$ cat src/rtl/frontend_linebuf_writer.sv
// Writes a cropped window of the frontend pixel stream into a ring of line-buffer slots,
// reporting frame starts, completed lines and slot occupancy to the downstream scaler.
module frontend_linebuf_writer #(
  parameter int NUM_LINES = 4,
  parameter int SLOT_W    = 2,
  parameter int X_W       = 11
) (
  input  logic                    PCLK_i,
  input  logic                    reset,
  input  logic                    enable,
  input  logic [7:0]              R_i,
  input  logic [7:0]              G_i,
  input  logic [7:0]              B_i,
  input  logic                    DE_i,
  input  logic                    VSYNC_i,
  input  logic                    FID_i,
  input  logic [10:0]             xpos_i,
  input  logic [10:0]             ypos_i,
  input  logic [10:0]             x_start,
  input  logic [10:0]             x_size,
  input  logic                    rd_release_i,
  output logic                    lb_we_o,
  output logic [SLOT_W+X_W-1:0]   lb_waddr_o,
  output logic [23:0]             lb_wdata_o,
  output logic                    frame_start_o,
  output logic                    frame_fid_o,
  output logic [SLOT_W-1:0]       frame_slot_o,
  output logic                    line_done_o,
  output logic [SLOT_W-1:0]       line_slot_o,
  output logic [10:0]             line_ypos_o,
  output logic [11:0]             line_pixels_o,
  output logic [SLOT_W:0]         fill_level_o,
  output logic                    drop_o,
  output logic [1:0]              dbg_state_o
);

  // Handshake: rd_release_i is a single-cycle pulse with no ready; each pulse frees the
  // oldest filled slot. line_done_o / frame_start_o are single-cycle pulses, no back-pressure.

  typedef enum logic [1:0] {
    S_IDLE       = 2'd0,
    S_WAIT_FRAME = 2'd1,
    S_LINE_WAIT  = 2'd2,
    S_LINE_ACT   = 2'd3
  } state_t;

  state_t              state;
  logic                de_q;
  logic                vs_q;
  logic                line_ok;
  logic [11:0]         pix_cnt;
  logic [10:0]         line_y;
  logic [SLOT_W-1:0]   wr_slot;

  logic                de_rise, de_fall, vs_fall;
  logic                frame_evt, line_start, line_active, line_end;
  logic                accept, in_range, wr_now;
  logic [11:0]         x_ext, lo_ext, hi_ext;
  logic [SLOT_W+1:0]   occupied;

  assign dbg_state_o = state;

  assign de_rise = DE_i & ~de_q;
  assign de_fall = ~DE_i & de_q;
  assign vs_fall = ~VSYNC_i & vs_q;

  assign x_ext    = {1'b0, xpos_i};
  assign lo_ext   = {1'b0, x_start};
  assign hi_ext   = {1'b0, x_start} + {1'b0, x_size};
  assign in_range = (x_ext >= lo_ext) && (x_ext < hi_ext);

  // fill_level_o counts a completed line one cycle after its line_done_o pulse, so the
  // pending pulse is included when deciding whether a new line still has a free slot.
  assign occupied = {1'b0, fill_level_o} + {{(SLOT_W+1){1'b0}}, line_done_o};
  assign accept   = occupied < (SLOT_W+2)'(NUM_LINES);

  assign frame_evt   = enable && vs_fall && (state != S_IDLE);
  assign line_start  = enable && (state == S_LINE_WAIT) && de_rise && !vs_fall;
  assign line_active = (state == S_LINE_ACT) && line_ok;
  assign line_end    = enable && line_active && (de_fall || vs_fall);
  assign wr_now      = enable && DE_i && in_range && !vs_fall &&
                       ((line_start && accept) || line_active);

  always_ff @(posedge PCLK_i or posedge reset) begin
    if (reset) begin
      state         <= S_IDLE;
      de_q          <= 1'b0;
      vs_q          <= 1'b0;
      line_ok       <= 1'b0;
      pix_cnt       <= '0;
      line_y        <= '0;
      wr_slot       <= '0;
      lb_we_o       <= 1'b0;
      lb_waddr_o    <= '0;
      lb_wdata_o    <= '0;
      frame_start_o <= 1'b0;
      frame_fid_o   <= 1'b0;
      frame_slot_o  <= '0;
      line_done_o   <= 1'b0;
      line_slot_o   <= '0;
      line_ypos_o   <= '0;
      line_pixels_o <= '0;
      fill_level_o  <= '0;
      drop_o        <= 1'b0;
    end else begin
      de_q          <= DE_i;
      vs_q          <= VSYNC_i;
      lb_we_o       <= wr_now;
      frame_start_o <= frame_evt;
      line_done_o   <= line_end;

      if (wr_now) begin
        lb_waddr_o <= {wr_slot, X_W'(xpos_i - x_start)};
        lb_wdata_o <= {R_i, G_i, B_i};
      end

      if (line_done_o && !rd_release_i)
        fill_level_o <= fill_level_o + 1'b1;
      else if (!line_done_o && rd_release_i && (fill_level_o != '0))
        fill_level_o <= fill_level_o - 1'b1;

      if (!enable) begin
        state   <= S_IDLE;
        line_ok <= 1'b0;
        drop_o  <= 1'b0;
      end else begin
        case (state)
          S_IDLE:       state <= S_WAIT_FRAME;
          S_WAIT_FRAME: if (vs_fall) state <= S_LINE_WAIT;
          S_LINE_WAIT: begin
            if (line_start) begin
              state   <= S_LINE_ACT;
              line_ok <= accept;
              if (accept) begin
                line_y  <= ypos_i;
                pix_cnt <= {11'd0, wr_now};
              end else begin
                drop_o <= 1'b1;
              end
            end
          end
          S_LINE_ACT: begin
            if (vs_fall || de_fall) begin
              state   <= S_LINE_WAIT;
              line_ok <= 1'b0;
            end else if (wr_now && (pix_cnt != 12'hfff)) begin
              pix_cnt <= pix_cnt + 12'd1;
            end
          end
          default: state <= S_IDLE;
        endcase

        if (line_end) begin
          line_slot_o   <= wr_slot;
          line_ypos_o   <= line_y;
          line_pixels_o <= pix_cnt;
          wr_slot       <= wr_slot + 1'b1;
        end

        // A vsync that cuts a line short closes it first, so the new frame begins in the next slot.
        if (frame_evt) begin
          frame_fid_o  <= FID_i;
          frame_slot_o <= line_end ? wr_slot + 1'b1 : wr_slot;
          drop_o       <= 1'b0;
        end
      end
    end
  end

endmodule

$ cat config.mk
export PLATFORM = ihp-sg13g2
export DESIGN_NAME = frontend_linebuf_writer
export DESIGN_NICKNAME = d
export VERILOG_FILES = /design/src/rtl/frontend_linebuf_writer.sv
export SDC_FILE = /design/constraint.sdc
export NUM_CORES = 1
export LEC_CHECK = 0
export ABC_AREA = 1
export BUFFER_PORTS_ARGS = -buffer_cell sg13g2_buf_2
export CORE_ASPECT_RATIO = 1.5
export CORE_UTILIZATION = 50
export CTS_CLUSTER_SIZE = 5
export DETAILED_ROUTE_END_ITERATION = 12
export PLACE_DENSITY = 0.77
export SYNTH_ARGS = -nofsm -noshare
export SYNTH_HDL_FRONTEND = slang
export SYNTH_SLANG_ARGS = --single-unit
$ cat constraint.sdc
create_clock -name PCLK_i -period 2.6 [get_ports PCLK_i]
set_input_delay 0.13 -clock PCLK_i [delete_from_list [all_inputs] [get_ports PCLK_i]]
set_output_delay 0.13 -clock PCLK_i [all_outputs]
set_load 0.03 [all_outputs]
# == Yosys cells after proc, flatten, opt, wreduce, memory -nomap -nowiden ==
# Index checks and enable logic that the tools add are counted.
# totals
input_bits,75
word_cells,107
output_inout_bits,74
register_bits,102
# classes
n_reduce_logical,35
n_eq_ne,15
add_sub_neg,7
n_lt_le_gt_ge,3
muxes,22
n_bitwise,6
# op_table
op,n
12-bit two-way mux,4
12-bit case mux with 2 select lines,1
1-bit logical AND,18
11-bit by 11-bit adder with 12-bit output,1
12-bit by 1-bit adder with 12-bit output (second input constant),1
11-bit by 12-bit < comparator with 1-bit output,1
12-bit inequality test (second input constant),1
11-bit greater-or-equal comparator,1
11-bit subtractor,1
2-bit two-way mux,5
3-bit by 1-bit inequality test with 1-bit output (second input constant),3
3-bit inequality test (second input constant),3
3-bit AND reduction,3
1-bit two-way mux,8
2-bit case mux with 4 select lines,1
3-bit two-way mux,2
2-bit inequality test (second input constant),3
6-bit AND reduction,1
2-bit nonzero test,3
3-bit by 1-bit adder with 4-bit output,1
2-bit == test (second input constant),2
4-bit by 3-bit < comparator with 1-bit output (second input constant),1
2-bit AND reduction,2
4-bit AND reduction,1
other kinds (13),20

# == Depth between registers and ports, before layout ==
# Gate-level depths: netlist of run 1.
# logic_depth
depth_word,11
mapped_depth,25
ltp_nobuf,24

# == Least setup slack after synthesis of run 1 ==
# OpenSTA, ideal clock, no wires.
# synth_timing
path_kind,input to register
startpoint,input port x_size[0]
endpoint,register pix_cnt[9]
t_arrival_ns,1.613
n_path_buf,2
setup_time_ns,0.121
required_ns,2.479
path_stages,24
setup_slack_ns,0.866
cell_sequence,nand2_2 -> o21ai_1 -> nand2_1 -> nand2_2 -> nand2_2 -> nand2_2 -> nand2_2 -> nand2_1 -> nand2_2 -> nand2_2 -> nand3_1 -> nand2_2 -> nand2_2 -> xnor2_1 -> and2_1 -> a21oi_1 -> nand2_1 -> nand2_2 -> nand2_2 -> buf_4 -> nor2b_2 -> buf_8 -> nand4_1 -> nand2_1
# synth_between
elab_chain_len,9
# synth_lines
element,line_no,rtl
"start, declared",20,"input logic [10:0] x_size,"
11-bit by 11-bit adder with 12-bit output,69,"assign hi_ext = {1'b0, x_start} + {1'b0, x_size};"
11-bit by 12-bit < comparator with 1-bit output,70,assign in_range = (x_ext >= lo_ext) && (x_ext < hi_ext);
1-bit logical AND,70,
1-bit logical AND (3 in a row),81,assign wr_now = enable && DE_i && in_range && !vs_fall &&
1-bit logical AND,146,end else if (wr_now && (pix_cnt != 12'hfff)) begin
2-bit by 1-bit inequality test with 1-bit output (no line),--,
6-bit AND reduction (no line),--,
"end signal, assigned",136,"pix_cnt <= {11'd0, wr_now};"
"end signal, assigned",147,pix_cnt <= pix_cnt + 12'd1;
"end, declared",51,logic [11:0] pix_cnt;
# Every way passes these cells.
# A chain may end at the register's enable or synchronous reset.

# == Worst setup path after layout of run 1 ==
# layout_timing
startpoint,register pix_cnt[1]
endpoint,register pix_cnt[3]
# layout_between
elab_chain_len,4
elab_cells_between_ends,8
cone_classes,add/sub: 1; eq/ne: 2; mux: 3; reduce/logical: 2
# layout_lines
element,line_no
12-bit by 1-bit adder with 12-bit output or 12-bit inequality test (tied branches),"147, 146"
12-bit two-way mux or 1-bit logical AND (tied branches),146
12-bit two-way mux or 2-bit by 1-bit inequality test with 1-bit output (tied branches),--
12-bit case mux with 2 select lines or 6-bit AND reduction (tied branches),--
# Several ways; a longest one is shown, not always the timed one. The select of a mux whose other input is x is not followed.

==> results of run 1 <==
## state kept, by name (all words and copies together) (netlist names)
name / count
dbg_state_o: 2
line_done_o: 1
lb_wdata_o: 24
line_slot_o: 2
drop_o: 1
wr_slot: 2
de_q: 1
frame_slot_o: 2
line_ypos_o: 11
line_y: 11
vs_q: 1
lb_waddr_o: 13
frame_start_o: 1
lb_we_o: 1
line_pixels_o: 12
frame_fid_o: 1
pix_cnt: 12
fill_level_o: 3
line_ok: 1
## cells in the final DEF, fill, tap and decap left out
cell type      count
a21oi_2            1
dfrbpq_1         102
nand2b_1           9
buf_16            16
or2_1              1
and2_1             1
nand2_1          128
nor2b_2            1
mux2_1            42
buf_1             31
dlygate4sd3_1      4
nor2_2             2
nand2_2           17
buf_4              1
nor4_1             2
nor2_1            43
nand3_1           17
nand4_1           12
a21o_1             1
inv_1             71
nor2b_1            4
nor3_1             2
a21oi_1           17
o21ai_1           42
buf_2            151
a22oi_1            1
inv_2              2
xor2_1            13
xnor2_1           25
buf_8              2
## path summary, 6_finish.rpt
kind / from / endpoint / cells past startpoint
setup / recovery: pix_cnt[1]$_DFFE_PP0P_ / pix_cnt[3]$_DFFE_PP0P_ / 17
hold / removal: ypos_i[6] / line_y[6]$_DFFE_PP0P_ / 3
setup reg to reg: pix_cnt[1]$_DFFE_PP0P_ / pix_cnt[3]$_DFFE_PP0P_ / 17
hold reg to reg: line_pixels_o[6]$_DFFE_PP0P_ / line_pixels_o[6]$_DFFE_PP0P_ / 2
max in group asynchronous: reset / lb_wdata_o[4]$_DFFE_PP0P_ / 5
min in group asynchronous: reset / lb_wdata_o[9]$_DFFE_PP0P_ / 2
## per-stage QoR
step,utilization,hold WS (ps),cell area (µm²),power (µW),instances
final,0.647,24.6,11700,4510,761
after global placement,0.598,238,10800,3120,730
after floorplan,-,162,9320,2910,562
after detailed placement,0.598,240,10800,3150,730
after global routing,0.647,0.520,11700,4680,761
after CTS,0.645,5.41,11600,4540,759
## cell families after synthesis
family / count (synthesis) / share of synthesized area
buffers and inverters: 79 / 0.0557
DFF: 102 / 0.536
AOI/OAI and AO/OA: 62 / 0.0615
muxes: 42 / 0.0817
xor gates and xnor gates: 38 / 0.0592
and+or+nand+nor: 239 / 0.206
## area by class of cell
| cell class | instances | share of cell area |
|---|---|---|
| multi-input combinational | 381 | 0.327 |
| clock buffer | 17 | 0.0643 |
| sequential | 102 | 0.429 |
| inverter | 63 | 0.0297 |
| clock inverter | 10 | 0.00467 |
| timing repair buffer | 188 | 0.146 |
## power by group
group | switching (µW) | internal [µW] | total, µW
logic | 392 | 254 | 646
registers | 81.1 | 2410 | 2490
clock network | 446 | 932 | 1380
## layer usage
metal | track usage | up-vias | share of wire | wire length [µm]
Metal1 | - | 2285 | - | -
Metal5 | 0 | - | 0 | 0
Metal2 | 0.220 | 1800 | 0.58 | 10200
Metal4 | 0 | 0 | 0.0071 | 126
Metal3 | 0.121 | 38 | 0.41 | 7310
## critical path: stages, from the launching register on
cell      delay, ps
dfrbpq_1        210
nand2_1         100
nor2_1          110
nand2_1         110
nor2_1          110
nand2_1         110
nor2_1          110
nand2_1         100
nor2_1          110
nand2_1         100
nor2_1          120
nand2_1         100
nand3_1          60
nand2_1          80
nand2_2          90
buf_1           170
nand2_1          70
nand2_1          40
==> impl_metrics.toml, run 1 <==
[outcome]
result_of_the_run = "finished, violations left"
failed_checks = "fanout limit"

[placed_design]
place_ws_ps = 361
place.detailed.hpwl_um = 14600
numPortBuffers = 148
gp_congestion = 0.545

[critical_path]
r2r_slack_ps = 570
worstSetupStartpointType = "register"
critical_path_class = "register to register"
critPathArrivalTime_ps = 2210
critPathRequiredTime_ps = 2770
critPathCaptureType = "register"
crit_path_max_fanout = 7

[synth]
synth_top_cells_by_count = "nand2_1 (128), dfrbpq_1 (102), inv_1 (61)"
synth_top_cell_area_share = 0.536
yosysUniqueCellTypes = 28
synthesized_instance_count = 562
synth-main-ff-cell = "dfrbpq_1"
synth-warning-count = 1
syn_nets = 637
yosys-top-cells-area = "dfrbpq_1 (54%), nand2_1 (10%), mux2_1 (8.2%), o21ai_1 (4.1%), xnor2_1 (3.9%)"
yosys.area.top_type = "dfrbpq_1"
synth.ff_latch_count = 102
seq_area_frac_synth = 0.536
most_frequent_cell_after_synthesis = "nand2_1"
synthesis.area_mm2 = 0.00932
synth.avg_cell_area_um2 = 16.6

[global_routing]
grt_first_pass_wirelength_um = 27900
largest_net_degree_at_the_start_of_global_routing = 17
antenna_found_initial = 0
number_of_global_route_vias_before_repair = 4281
groute.usage.overall = 0.0823
grt-ovfl-total = 0

[cts]
cts-resized-gates = 0
numCtsBuffers = 17
cts_sinks = 102
worst_setup_hold_path_clk_slew_ps = 30
clock_latency_ps = 300
htree_levels = 4
clockBufferDepth = 2
postCtsHoldBufs = 2
tritoncts = "done"
post-cts-setup-buffers = 0
clock_tree.root_cell = "buf_8"

[sta]
post-route-min-period_ps = 2030
hold_violations = 0
tightest_slew_ps = 595
slew_margin_rel = 0.763
period_share = 0.782
grt_setup_unrepaired = "false"
worst_case_setup_margin_in_the_final_layout_ps = 568
finalSetupViolations = 0
timing.clock.skew_ps = 5.57
max_fanout_violation_count = 1
max_clock_freq_mhz = 492
final_max_slew_viol_count = 0
setup-tns-final_ps = 0

[floorplanning]
die-height_um = 202
start_util = 0.517
top_level_port_count = 149
rows = 43
die-area_mm2 = 0.0296
die_width_um = 147
tapCellCount = 0
fp.coreArea_mm2 = 0.0180

[routing]
first_iter_violations = 223
detail-route-antenna-nets = 0
vias_cell = 5.42
route.detailed.drc = 0
drt_wl_total_um = 17700
dr.pass1.iters = 4
avgRoutedWirePerCell_um = 23.2
detailroute.via_count = 4123

[cells_and_area]
n_antenna_cell = 0
fillerInstances = 886
layout-drive-gt1-share = 0.254
finalNetCount = 828
seqCellArea_mm2 = 0.00500
multi_input_comb_area_mm2 = 0.00381
syn2layout_area_growth_pct = 25.0

[pwr]
p_leak_uw = 0.483
cell_area_power_density_mw_per_mm2 = 387
power.ir.vdd_worst_uv = 7060

[run]
timing.max_cap.violations = 0

[worst_hold_path]
worstHoldPathType = "input pin to register"
(Power assumes the default switching activity.)
==> inputs of run 2 (changes only) <==
--- a/config.mk
+++ b/config.mk
@@ -8,10 +8,10 @@
 export ABC_AREA = 1
 export BUFFER_PORTS_ARGS = -buffer_cell sg13g2_buf_2
 export CORE_ASPECT_RATIO = 1.5
-export CORE_UTILIZATION = 50
+export CORE_UTILIZATION = 48
 export CTS_CLUSTER_SIZE = 5
 export DETAILED_ROUTE_END_ITERATION = 12
-export PLACE_DENSITY = 0.77
+export PLACE_DENSITY = 0.78
 export SYNTH_ARGS = -nofsm -noshare
 export SYNTH_HDL_FRONTEND = slang
 export SYNTH_SLANG_ARGS = --single-unit
==> constraint.sdc (replaced) <==
create_clock -name PCLK_i -period 1.6 [get_ports PCLK_i]
set_input_delay 0.08 -clock PCLK_i [delete_from_list [all_inputs] [get_ports PCLK_i]]
set_output_delay 0.08 -clock PCLK_i [all_outputs]
set_load 0.03 [all_outputs]
==> run 2 against run 1 <==
  * Sequential share of layout area is 5.6 points lower
  * Die area is 3.3% higher
  * Highest routed layer unchanged
  * Clock power is 63% higher
  * Largest power group unchanged
  * The flow finishes with violations (fanout limit, setup timing)
  * Combinational power is 87% higher
  * Worst setup slack worse by 640 ps
  * Total power is 66% higher
  * Utilization is 6.5 points higher
==> impl_metrics.toml, run 2 (synthesis gave the netlist of run 1 again) <==
[pwr]
cell_area_power_density_mw_per_mm2 = 560
p_leak_uw = 0.463
power.ir.vdd_worst_uv = 21200
design_power_total_uw = 7500

[critical_path]
worstSetupStartpointType = "input pin"
r2r_slack_ps = -20
launch_instance_of_the_worst_register_to_register_path = "vs_q$_DFF_PP0_"
critical_path_class = "input pin to register"
r2r-end = "pix_cnt[11]$_DFFE_PP0P_"
critPathRequiredTime_ps = 1770
crit_path_max_fanout = 4
critPathCaptureType = "register"
worst-r2r-cell-count = 13
critPathArrivalTime_ps = 1840

[cells_and_area]
finish.utilization = 0.711
regMostFlops = "lb_wdata_o"
layout_top_registers = "lb_wdata_o (24), lb_waddr_o (13)"
layout.cells.most_common = "buf_2"
finish.instance_area_mm2 = 0.0134
syn2layout_area_growth_pct = 43.7
largest_register_ffs = 24
commonest_cells_after_routing_fill_and_taps_aside = "buf_2 (147), nand2_1 (105), dfrbpq_1 (102)"
finalNetCount = 937
layout-drive-gt1-share = 0.280
final-instance-count-excl-fill = 870
n_antenna_cell = 0

[placed_design]
numPortBuffers = 148
place.detailed.hpwl_um = 14900
gp_congestion = 0.545
placedCellCount = 791
placed_instance_area_mm2 = 0.0113

[global_routing]
number_of_global_route_vias_before_repair = 4643
largest_net_degree_at_the_start_of_global_routing = 17
antenna_found_initial = 0
groute.usage.overall = 0.0893
grt_first_pass_wirelength_um = 31000
grt-ovfl-total = 0

[routing]
routedLengthmetal2_um = 11800
detail-route-antenna-nets = 0
dr_wl_metal3_um = 7940
drt_wl_total_um = 20300
routed_wire_length_on_metal4_um = 525
dr.pass1.iters = 4
first_iter_violations = 252
route.detailed.drc = 0
detailroute.via_count = 4657
avgRoutedWirePerCell_um = 23.3
vias_cell = 5.35

[sta]
post-route-min-period_ps = 1670
worst_case_setup_margin_in_the_final_layout_ps = -72.5
period_share = 1.05
max_fanout_violation_count = 1
finalSetupViolations = 33
max_clock_freq_mhz = 598
slew_margin_rel = 0.883
hold_violations = 0
timing.clock.skew_ps = 6.37
worst_hold_check_slack_ps = 132
grt_setup_unrepaired = "true"
tightest_slew_ps = 293
final_max_slew_viol_count = 0

[floorplanning]
tapCellCount = 0
die-area_mm2 = 0.0306
start_util = 0.495
fp.coreArea_mm2 = 0.0188
top_level_port_count = 149
die_width_um = 149
rows = 44
die-height_um = 206

[run]
timing.max_cap.violations = 0

[cts]
numCtsBuffers = 17
clock_latency_ps = 300
tritoncts = "done"
cts_sinks = 102
clockBufferDepth = 2
worst_setup_hold_path_clk_slew_ps = 30
htree_levels = 4
clock_tree.root_cell = "buf_8"

[outcome]
failed_checks = "fanout limit, setup timing"
result_of_the_run = "finished, violations left"

[worst_hold_path]
worstHoldPathCells = 5
worstHoldPathType = "input pin to register"
worstHoldStart = "rd_release_i"
endpoint_with_the_worst_hold_slack = "fill_level_o[0]$_DFFE_PP0P_"
[run 2: area by class of cell]
type | instances | area [µm²]
inverters | 63 | 352
repair buffers | 297 | 3300
flip-flops and latches | 102 | 5000
clock buffers | 17 | 749
clock inverters | 10 | 54.4
fillers | 814 | 5440
multi-input cells | 381 | 3950
[run 2: timing repair]
item / 4_1_cts / 5_1_grt
pin swaps: 8 / 17
resized for setup: 16 / 54
setup buffers: 10 / 5
hold endpoints to repair: 40 / 0
hold buffers: 39 / 0
endpoints found under the setup margin: 24 / 50
[run 2: through the flow]
stage	TNS, ps	setup slack (ps)
after detailed placement	-14990	-393
final	-588	-72.5
after floorplan	-2050	-63.3
after global placement	-12670	-300
after CTS	-1.81	-1.07
after global routing	-7050	-232
[run 2: worst max-delay path: stages]
cell and delay [ps]:
buf_16 50, nand2_2 50, o21ai_1 120, nand2_1 90, nand2_2 50, nand2_2 50
nand2_2 40, nand2_2 60, nand3_1 50, nand3_1 120, nand2_2 60, nand3_1 120
nand2_2 70, nand2_1 50, nand2_1 40, nand2_2 70, a21oi_2 80, nand2_2 50
nand2_2 50, nand2_2 80, nor2b_2 120, buf_1 100, nand4_1 120, nand2_1 70
[run 2: worst max path at each step]
stage,depth (start not counted),slack (ps),start,to
after CTS,24,-1,x_start[0],pix_cnt[8]$_DFFE_PP0P_
after detailed placement,22,-390,x_start[1],lb_wdata_o[15]$_DFFE_PP0P_
final,24,-70,x_start[0],pix_cnt[11]$_DFFE_PP0P_
after global placement,22,-300,x_start[1],lb_wdata_o[12]$_DFFE_PP0P_
after floorplan,21,-60,x_size[0],lb_wdata_o[10]$_DFFE_PP0P_
after global routing,24,-230,x_start[0],pix_cnt[11]$_DFFE_PP0P_
[run 2: power by group]
part	internal, µW	switching (µW)
registers	3910	136
clock network	1510	735
logic	525	682
total	5950	1550
[run 2: routing by layer]
layer	track usage	vias to the layer above	part of all wire
Metal4	0	0	0.026
Metal1	-	2495	-
Metal3	0.124	94	0.39
Metal5	0	-	0
Metal2	0.246	2068	0.58
==> inputs of run 3 (changes only) <==
--- a/config.mk
+++ b/config.mk
@@ -6,12 +6,12 @@
 export NUM_CORES = 1
 export LEC_CHECK = 0
 export ABC_AREA = 1
-export BUFFER_PORTS_ARGS = -buffer_cell sg13g2_buf_2
 export CORE_ASPECT_RATIO = 1.5
-export CORE_UTILIZATION = 48
+export CORE_UTILIZATION = 50
 export CTS_CLUSTER_SIZE = 5
 export DETAILED_ROUTE_END_ITERATION = 12
-export PLACE_DENSITY = 0.78
+export DONT_BUFFER_PORTS = 1
+export PLACE_DENSITY = 0.7
 export SYNTH_ARGS = -nofsm -noshare
 export SYNTH_HDL_FRONTEND = slang
 export SYNTH_SLANG_ARGS = --single-unit
==> run 3 against run 2 <==
  * The flow finishes with violations (fanout limit)
  * Clock power about the same
  * Count of clock-buffer cells in the layout unchanged
  * Maximum frequency grew 6.0%
  * Non-clock buffer count is 161 lower
  * Register-to-register slack improved by 80 ps
  * Worst hold slack got worse by 90 ps
  * Worst setup slack better by 94 ps
  * Die area is 3.2% lower
  * Critical path type unchanged
  * Critical endpoint is now pix_cnt[6]$_DFFE_PP0P_
  * Largest cell class unchanged
  * Highest routed layer unchanged
==> impl_metrics.toml, run 3 (synthesis gave the netlist of run 1 again) <==
[critical_path]
critPathRequiredTime_ps = 1780
launch_instance_of_the_worst_register_to_register_path = "pix_cnt[1]$_DFFE_PP0P_"
worstSetupStartpointType = "input pin"
worstSetupStartpoint = "x_size[0]"
critPathArrivalTime_ps = 1750
critPathCaptureType = "register"
critical_path_class = "input pin to register"
crit_path_max_fanout = 8

[cts]
numCtsBuffers = 17
clock_latency_ps = 300
worst_setup_hold_path_clk_slew_ps = 30
clockBufferDepth = 2
tritoncts = "done"
htree_levels = 4
cts_sinks = 102
clock_tree.root_cell = "buf_8"

[placed_design]
gp_congestion = 0.547
place.detailed.hpwl_um = 14000
numPortBuffers = 0

[floorplanning]
rows = 43
die-area_mm2 = 0.0296
die_width_um = 147
tapCellCount = 0
start_util = 0.517
die-height_um = 202
top_level_port_count = 149
fp.coreArea_mm2 = 0.0180

[sta]
hold_violations = 0
post-route-min-period_ps = 1580
timing.clock.skew_ps = 5.77
period_share = 0.986
max_fanout_violation_count = 1
slew_margin_rel = 0.881
final_max_slew_viol_count = 0
tightest_slew_ps = 299
grt_setup_unrepaired = "true"
max_clock_freq_mhz = 634
setup-tns-final_ps = 0
finalSetupViolations = 0

[global_routing]
largest_net_degree_at_the_start_of_global_routing = 17
grt_first_pass_wirelength_um = 27500
antenna_found_initial = 0
number_of_global_route_vias_before_repair = 4041
groute.usage.overall = 0.0820
grt-ovfl-total = 0

[routing]
dr.pass1.iters = 4
drt_wl_total_um = 17700
route.detailed.drc = 0
avgRoutedWirePerCell_um = 25.0
vias_cell = 5.52
detail-route-antenna-nets = 0
detailroute.via_count = 3914
first_iter_violations = 147

[worst_hold_path]
worstHoldPathType = "input pin to register"
worstHoldStart = "VSYNC_i"

[cells_and_area]
finalNetCount = 776
layout.cells.most_common = "nand2_1"
regMostFlops = "lb_wdata_o"
finish.utilization = 0.642
n_antenna_cell = 0
commonest_cells_after_routing_fill_and_taps_aside = "nand2_1 (119), dfrbpq_1 (102), buf_1 (77)"
layout_top_registers = "lb_wdata_o (24), lb_waddr_o (13)"
syn2layout_area_growth_pct = 24.0
largest_register_ffs = 24
layout-drive-gt1-share = 0.109

[outcome]
failed_checks = "fanout limit"
result_of_the_run = "finished, violations left"

[pwr]
design_power_total_uw = 7260
power.ir.vdd_worst_uv = 14200
p_leak_uw = 0.489
cell_area_power_density_mw_per_mm2 = 628

[run]
timing.max_cap.violations = 0
[run 3: changes by cell type in the layout (fill, tap and decap cells not counted), sizes merged]
cell	before	now
buf	275	114
[run 3: what timing repair did]
item                                    4_1_cts  5_1_grt
pin swaps                                     0        4
endpoints found under the setup margin       12       50
cloned                                        0        0
hold buffers                                 39        0
setup buffers                                 0        7
hold endpoints to repair                     41        0
gates resized for setup                       3       19
[run 3: cell type report]
type,count,area (µm²)
inverters,63,348
multi-input cells,381,3870
clock buffers,17,749
clock inverters,10,54.4
flip-flops and latches,102,5000
fillers,883,6460
repair buffers,136,1550
[run 3: metal layers]
| metal | up-vias | routed length (µm) | global-route usage |
|---|---|---|---|
| Metal5 | - | 0 | 0 |
| Metal4 | 0 | 181 | 0 |
| Metal3 | 34 | 6890 | 0.113 |
| Metal2 | 1714 | 10700 | 0.229 |
| Metal1 | 2166 | - | - |
[run 3: report_power, final]
part / switching (µW) / internal [µW]
logic: 473 / 376
clock network: 721 / 1510
registers: 265 / 3910
[run 3: per-stage QoR]
step	hold slack (ps)	worst slack [ps]	cell area (µm²)	instances
finish	42.2	21.9	11600	709
global route	53.7	-144	11600	709
CTS	29.7	12.7	11400	703
detailed placement	113	-291	9950	637
global placement	114	-256	9950	637
floorplan	112	-63.3	9330	562
[run 3: worst max-delay path: stages]
cell and delay [ps]:
nand2_2 50, o21ai_1 110, nand2_1 90, nand2_2 50, nand2_2 50, nand2_2 40
nand2_2 60, nand2_2 50, nand2_2 50, nand2_2 40, nand3_1 110, nand2_2 70
nand2_2 50, xnor2_1 110, and2_1 100, a21oi_2 60, nand2_2 60, nand2_2 40
nand2_2 130, nor2b_2 120, buf_8 110, nand4_1 100, nand2_1 50
[run 3: path summary, 6_finish.rpt]
kind,endpoint,slack (ps),depth (start not counted)
min in group asynchronous,pix_cnt[1]$_DFFE_PP0P_,100,2
worst max-delay path,pix_cnt[6]$_DFFE_PP0P_,20,23
worst min register to register,line_y[7]$_DFFE_PP0P_,300,2
max in group asynchronous,lb_wdata_o[0]$_DFFE_PP0P_,1130,4
worst max register to register,pix_cnt[3]$_DFFE_PP0P_,60,17
worst min-delay path,dbg_state_o[1]$_DFFE_PP0P_,40,3
